File: src/rtl/axil_reg_slave.sv
// axil_reg_slave
//   AXI-Lite responder in front of the accelerator register map. Each AXI-Lite
//   write becomes a single-cycle register-bus write strobe. Each AXI-Lite read
//   becomes a single-cycle read request, and the register file answers it with
//   reg_rd_valid after a variable latency. Addresses at or above C_REG_SPACE
//   produce no register-bus activity and return SLVERR.
//
// Optional feature (macro AXIL_RD_TIMEOUT_EN):
//   If reg_rd_valid does not arrive within C_RD_TIMEOUT cycles of waiting, the
//   read completes with RDATA = 32'hDEAD_BEEF and RRESP = SLVERR. A reg_rd_valid
//   that arrives after that is ignored. Without the macro the read waits forever.
//
// Ports:
//   clk, rst_n            clock and asynchronous active-low reset
//   S_AXI_AW*/W*/B*       AXI-Lite write address, write data and write response
//   S_AXI_AR*/R*          AXI-Lite read address and read data
//   reg_wr_*              write strobe with word address, data and byte enables
//   reg_rd_en/addr        read request with word address
//   reg_rd_data/valid     read return from the register file

module axil_reg_slave #(
    parameter int unsigned C_S_AXI_ADDR_WDT = 16,
    parameter int unsigned C_S_AXI_DATA_WDT = 32,
    parameter int unsigned C_S_AXI_STRB_WDT = C_S_AXI_DATA_WDT / 8,
    parameter int unsigned C_REG_SPACE      = 32'h0000_0400,
    parameter int unsigned C_RD_TIMEOUT     = 64
) (
    input  logic                          clk,
    input  logic                          rst_n,
    // AXI-Lite write channels
    input  logic [C_S_AXI_ADDR_WDT-1:0]   S_AXI_AWADDR,
    input  logic [2:0]                    S_AXI_AWPROT,
    input  logic                          S_AXI_AWVALID,
    output logic                          S_AXI_AWREADY,
    input  logic [C_S_AXI_DATA_WDT-1:0]   S_AXI_WDATA,
    input  logic [C_S_AXI_STRB_WDT-1:0]   S_AXI_WSTRB,
    input  logic                          S_AXI_WVALID,
    output logic                          S_AXI_WREADY,
    output logic [1:0]                    S_AXI_BRESP,
    output logic                          S_AXI_BVALID,
    input  logic                          S_AXI_BREADY,
    // AXI-Lite read channels
    input  logic [C_S_AXI_ADDR_WDT-1:0]   S_AXI_ARADDR,
    input  logic [2:0]                    S_AXI_ARPROT,
    input  logic                          S_AXI_ARVALID,
    output logic                          S_AXI_ARREADY,
    output logic [C_S_AXI_DATA_WDT-1:0]   S_AXI_RDATA,
    output logic [1:0]                    S_AXI_RRESP,
    output logic                          S_AXI_RVALID,
    input  logic                          S_AXI_RREADY,
    // Register bus
    output logic                          reg_wr_en,
    output logic [C_S_AXI_ADDR_WDT-3:0]   reg_wr_addr,
    output logic [C_S_AXI_DATA_WDT-1:0]   reg_wr_data,
    output logic [C_S_AXI_STRB_WDT-1:0]   reg_wr_strb,
    output logic                          reg_rd_en,
    output logic [C_S_AXI_ADDR_WDT-3:0]   reg_rd_addr,
    input  logic [C_S_AXI_DATA_WDT-1:0]   reg_rd_data,
    input  logic                          reg_rd_valid
);

    localparam int unsigned AddrW = C_S_AXI_ADDR_WDT;
    localparam int unsigned DataW = C_S_AXI_DATA_WDT;
    localparam int unsigned StrbW = C_S_AXI_STRB_WDT;
    localparam logic [AddrW-1:0] RegSpace = AddrW'(C_REG_SPACE);
    localparam logic [1:0] RespOkay   = 2'b00;
    localparam logic [1:0] RespSlvErr = 2'b10;

    // ------------------------------------------------------------------
    // Write path
    // ------------------------------------------------------------------
    typedef enum logic [1:0] {WIdle, WExec, WResp} w_state_e;

    w_state_e               w_state_q, w_state_d;
    logic                   aw_held_q, aw_held_d;
    logic                   w_held_q, w_held_d;
    logic [AddrW-1:0]       awaddr_q, awaddr_d;
    logic [DataW-1:0]       wdata_q, wdata_d;
    logic [StrbW-1:0]       wstrb_q, wstrb_d;
    logic                   aw_hs, w_hs, wr_in_range;

    // Each ready drops after its own handshake and only returns in WIdle,
    // i.e. after the B handshake, since the held flags are cleared on exit.
    assign S_AXI_AWREADY = (w_state_q == WIdle) && !aw_held_q;
    assign S_AXI_WREADY  = (w_state_q == WIdle) && !w_held_q;
    assign aw_hs         = S_AXI_AWVALID && S_AXI_AWREADY;
    assign w_hs          = S_AXI_WVALID && S_AXI_WREADY;
    assign wr_in_range   = awaddr_q < RegSpace;

    always_comb begin
        w_state_d = w_state_q;
        aw_held_d = aw_held_q;
        w_held_d  = w_held_q;
        awaddr_d  = awaddr_q;
        wdata_d   = wdata_q;
        wstrb_d   = wstrb_q;
        unique case (w_state_q)
            WIdle: begin
                if (aw_hs) begin
                    aw_held_d = 1'b1;
                    awaddr_d  = S_AXI_AWADDR;
                end
                if (w_hs) begin
                    w_held_d = 1'b1;
                    wdata_d  = S_AXI_WDATA;
                    wstrb_d  = S_AXI_WSTRB;
                end
                if ((aw_held_q || aw_hs) && (w_held_q || w_hs)) begin
                    w_state_d = WExec;
                    aw_held_d = 1'b0;
                    w_held_d  = 1'b0;
                end
            end
            WExec: w_state_d = WResp;
            WResp: begin
                if (S_AXI_BREADY) begin
                    w_state_d = WIdle;
                end
            end
            default: w_state_d = WIdle;
        endcase
    end

    assign reg_wr_en    = (w_state_q == WExec) && wr_in_range;
    assign reg_wr_addr  = awaddr_q[AddrW-1:2];
    assign reg_wr_data  = wdata_q;
    assign reg_wr_strb  = wstrb_q;
    assign S_AXI_BVALID = (w_state_q == WResp);
    assign S_AXI_BRESP  = (S_AXI_BVALID && !wr_in_range) ? RespSlvErr : RespOkay;

    always_ff @(posedge clk or negedge rst_n) begin
        if (!rst_n) begin
            w_state_q <= WIdle;
            aw_held_q <= 1'b0;
            w_held_q  <= 1'b0;
            awaddr_q  <= '0;
            wdata_q   <= '0;
            wstrb_q   <= '0;
        end else begin
            w_state_q <= w_state_d;
            aw_held_q <= aw_held_d;
            w_held_q  <= w_held_d;
            awaddr_q  <= awaddr_d;
            wdata_q   <= wdata_d;
            wstrb_q   <= wstrb_d;
        end
    end

    // ------------------------------------------------------------------
    // Read path
    // ------------------------------------------------------------------
    typedef enum logic [1:0] {RIdle, RReq, RWait, RResp} r_state_e;

    r_state_e               r_state_q, r_state_d;
    logic [AddrW-1:0]       araddr_q, araddr_d;
    logic [DataW-1:0]       rdata_q, rdata_d;
    logic [1:0]             rresp_q, rresp_d;
    logic                   rd_in_range;

`ifdef AXIL_RD_TIMEOUT_EN
    localparam int unsigned CntW = (C_RD_TIMEOUT > 1) ? $clog2(C_RD_TIMEOUT) : 1;
    localparam logic [CntW-1:0] CntLast = CntW'(C_RD_TIMEOUT - 1);
    logic [CntW-1:0]        cnt_q, cnt_d;
`endif

    assign S_AXI_ARREADY = (r_state_q == RIdle);
    assign rd_in_range   = araddr_q < RegSpace;

    always_comb begin
        r_state_d = r_state_q;
        araddr_d  = araddr_q;
        rdata_d   = rdata_q;
        rresp_d   = rresp_q;
`ifdef AXIL_RD_TIMEOUT_EN
        cnt_d     = cnt_q;
`endif
        unique case (r_state_q)
            RIdle: begin
                if (S_AXI_ARVALID) begin
                    araddr_d  = S_AXI_ARADDR;
                    r_state_d = RReq;
                end
            end
            RReq: begin
                if (rd_in_range) begin
                    r_state_d = RWait;
`ifdef AXIL_RD_TIMEOUT_EN
                    cnt_d     = '0;
`endif
                end else begin
                    rdata_d   = '0;
                    rresp_d   = RespSlvErr;
                    r_state_d = RResp;
                end
            end
            RWait: begin
                if (reg_rd_valid) begin
                    rdata_d   = reg_rd_data;
                    rresp_d   = RespOkay;
                    r_state_d = RResp;
                end
`ifdef AXIL_RD_TIMEOUT_EN
                else if (cnt_q == CntLast) begin
                    rdata_d   = DataW'(32'hDEAD_BEEF);
                    rresp_d   = RespSlvErr;
                    r_state_d = RResp;
                end else begin
                    cnt_d = cnt_q + CntW'(1);
                end
`endif
            end
            RResp: begin
                if (S_AXI_RREADY) begin
                    r_state_d = RIdle;
                end
            end
            default: r_state_d = RIdle;
        endcase
    end

    assign reg_rd_en    = (r_state_q == RReq) && rd_in_range;
    assign reg_rd_addr  = araddr_q[AddrW-1:2];
    assign S_AXI_RVALID = (r_state_q == RResp);
    assign S_AXI_RDATA  = rdata_q;
    assign S_AXI_RRESP  = rresp_q;

    always_ff @(posedge clk or negedge rst_n) begin
        if (!rst_n) begin
            r_state_q <= RIdle;
            araddr_q  <= '0;
            rdata_q   <= '0;
            rresp_q   <= RespOkay;
`ifdef AXIL_RD_TIMEOUT_EN
            cnt_q     <= '0;
`endif
        end else begin
            r_state_q <= r_state_d;
            araddr_q  <= araddr_d;
            rdata_q   <= rdata_d;
            rresp_q   <= rresp_d;
`ifdef AXIL_RD_TIMEOUT_EN
            cnt_q     <= cnt_d;
`endif
        end
    end

    // Protection bits carry no meaning for this register map.
    logic unused_ok;
    assign unused_ok = ^{S_AXI_AWPROT, S_AXI_ARPROT, 32'(C_RD_TIMEOUT)};

endmodule

File: config.mk
export PLATFORM = asap7
export DESIGN_NAME = axil_reg_slave
export DESIGN_NICKNAME = d
export VERILOG_FILES = /design/src/rtl/axil_reg_slave.sv
export SDC_FILE = /design/constraint.sdc
export NUM_CORES = 1
export LEC_CHECK = 0
export BUFFER_PORTS_ARGS = -buffer_cell BUFx2_ASAP7_75t_R
export CAP_MARGIN = 20
export CORE_ASPECT_RATIO = 0.7
export CORE_MARGIN = 1.5
export CORE_UTILIZATION = 25
export CORNER = BC
export CTS_CLUSTER_DIAMETER = 25
export DETAILED_ROUTE_END_ITERATION = 12
export HOLD_SLACK_MARGIN = 10.0
export PLACE_DENSITY = 0.54
export SLEW_MARGIN = 20
export SYNTH_ARGS = -nofsm -noshare
export SYNTH_HDL_FRONTEND = slang
export SYNTH_SLANG_ARGS = --single-unit
File: constraint.sdc
# times in ps, capacitances in fF
create_clock -name clk -period 190 [get_ports clk]
set_input_delay 28.5 -clock clk [delete_from_list [all_inputs] [get_ports clk]]
set_output_delay 28.5 -clock clk [all_outputs]
set_load 0.5 [all_outputs]
==> out/qor.csv <==
metric;value;unit
setup ws final;-16.11;ps
gr ovfl total;0;
routability cong.;0.5361;
initial core utilization;25.52;%
Post-DRT Antenna Nets;0;
multi-input logic area;27.75;um^2
die width;23.83;um
fmax;4852;MHz
Critical Path Sink Type;output port;
nets@finish;1206;
Storage cell area;39.05;um^2
CTS Root Cell;BUFx4;
Initial DRT Pass Iterations;2;
Layout Skew;3.957;ps
Rel. slew slack;77.60;%
CP Data Required Time;162;ps
sequential share of the synthesized area;51.42;%
pre-CTS worst setup slack;18.92;ps
maximum vdd drop;7.434;mV
CTS Sinks;103;
most frequent cell after synthesis;INVx1;
Tmin final;206.1;ps
Die Span Y;17.58;um
yosys warns;1;
synth cell count leaders;INVx1, DFFASRHQNx1, NOR2x1, AO21x1, NAND2x1;
kind of critical path;flip-flop to output port;
Arr. time, crit path;178;ps
vias in the first global route;6581;
drt initial violations;105;
async set or reset register ratio after synthesis;100.0;%
DRC violations left;0;
clock buffers created by TritonCTS;9;
top-level I/O count;221;
Die ar.;419.0;um^2
wire per inst;1.876;um
post-placement cell area;97.00;um^2
setup violators final;3;
Seq cells post-synth;103;
RSZ-0062 raised after global routing;yes;
CTS Buffer Depth;2;
main area contributors after synthesis;DFFASRHQNx1, NOR2x1, AO21x1, INVx1, AND4x2;
max cap viols;0;
Cells after Synth;540;
PortBufs;208;
Worst-path clk slew;26;ps
Final Max Tran Viols;0;
crit share post-route;108.5;%
status;finished with violations;
leakage power;0.05588;uW
Clock H-tree levels;3;
Distinct cells, synth;27;
share of layout cells above drive strength 1;52.32;%
DR vias;6966;
row count;53;
Netlist Area Pre-Place;75.93;um^2
ANT cells;0;
worst hold path class;primary input to asynchronous set/reset pin;
vias per std cell;5.791;
Main synth FF type;DFFASRHQNx1;
CORE AREA;297.5;um^2
Clock Latency Late Sink;51;ps
failing checks;negative setup slack;
Detailed Place HPWL;1575;um
Synth Area per Inst;0.1406;um^2
leading area contributor after synthesis;DFFASRHQNx1;
gr usage total;6.418;%
routed wire length;2257;um
Tightest Pin Transition;71.67;ps
Worst Setup Start Kind;flip-flop;
final instance area;116.9;um^2
pin count of the biggest net entering global routing;34;
worst-path fanout max;2;
CTS tree;built;
P&R area growth vs syn;53.95;%
global-route wire length before repair;3397;um
Fin. Hold Viols;0;
top-area cell type share of the netlist area;51.42;%
Power Density;41630;nW/um^2
Fillers;1517;
## critical path, stage by stage, from the launching register on
cell,delay [ps]
DFFASRHQNx1,47
AND4x1,25
AND3x1,22
AND3x1,19
BUFx3,12
## registers in the layout, indices dropped and copies added (netlist names)
signal / count
reg_wr_strb: 4
reg_wr_data: 32
w_held_q: 1
S_AXI_RDATA: 32
S_AXI_RRESP: 1
w_state_q: 2
awaddr_q: 14
araddr_q: 14
r_state_q: 2
aw_held_q: 1
## final cells by class
cell class	instances	area share (%)
tie	105	3.929
clock inverter	5	0.4116
sequential	103	33.40
multi-input combinational	287	23.73
inverter	106	3.979
clock buffer	11	0.9978
tap	106	2.644
timing repair buffer	480	30.91
## through the flow
stage | power (uW) | utilization, % | std cells | TNS, ps | hold slack [ps]
global route | 5080 | 39.29 | 1203 | -54.19 | 10.12
floorplan | 3412 | - | 643 | 0 | 11.60
detailed placement | 4049 | 32.60 | 944 | 0 | 36.47
global placement | 4038 | 32.60 | 944 | 0 | 36.14
finish | 4867 | 39.29 | 1203 | -28.20 | 12.86
CTS | 4855 | 38.44 | 1171 | -37.38 | 8.192
## where the power goes
group / internal (uW) / total (uW) / leakage [uW] / switching (uW)
Clock: 165 / 464 / 0.00126 / 299
Sequential: 1360 / 1660 / 0.0116 / 300
Combinational: 1570 / 2740 / 0.0430 / 1180
## cells in the final DEF (no fill, tap or decap), drive strengths merged
cell type	n
BUF	491
INV	111
DFFASRHQN	103
TIEHI	103
AO21	98
NOR2	66
AND4	37
NAND2	36
OR4	32
AND3	6
AOI21	2
OA21	2
TIELO	2
AND2	2
OR2	1
AO211	1
AO31	1
OAI21	1
OA211	1
AOI211	1
## timing repair
action / in CTS / in global routing
setup buffers: 14 / 4
gates cloned: 1 / 0
hold buffers: 196 / 28
pin swaps: 2 / 5
endpoints found under the setup margin: 6 / 16
gates resized for setup: 4 / 3
hold endpoints to repair: 111 / 28
## final timing paths
check,start,to,slack [ps],cells past startpoint
max,awaddr_q[13]$_DFFE_PN0P_,reg_wr_en,-16,4
min,rst_n,S_AXI_RDATA[18]$_DFFE_PN0P_,13,3
max reg2reg,araddr_q[10]$_DFFE_PN0P_,S_AXI_RDATA[9]$_DFFE_PN0P_,3,5
min reg2reg,S_AXI_RDATA[27]$_DFFE_PN0P_,S_AXI_RDATA[27]$_DFFE_PN0P_,48,2
max in group asynchronous,rst_n,araddr_q[15]$_DFFE_PN0P_,149,3
min in group clk,S_AXI_WDATA[27],reg_wr_data[27]$_DFFE_PN0P_,14,4
## per-layer routing
| metal | GRT usage (%) | routed length [um] | vias to the layer above |
|---|---|---|---|
| M6 | 0 | 0 | 0 |
| M4 | 3.011 | 210 | 138 |
| M2 | 14.27 | 897 | 3720 |
| M5 | 2.074 | 120 | 0 |
| M7 | 0 | 0 | - |
| M1 | - | - | 2727 |
| M3 | 12.16 | 1028 | 381 |
## kinds of logic (layout without fill, tap and decap cells)
family	count (synthesis)	count (layout)	synth area share, %
and+or+nand+nor	180	180	22.70
buffers and inverters	148	602	12.10
other	2	105	0.1152
AOI/OAI and AO/OA	107	107	13.67
DFF	103	103	51.42
Power figures use the tool's default switching activity.
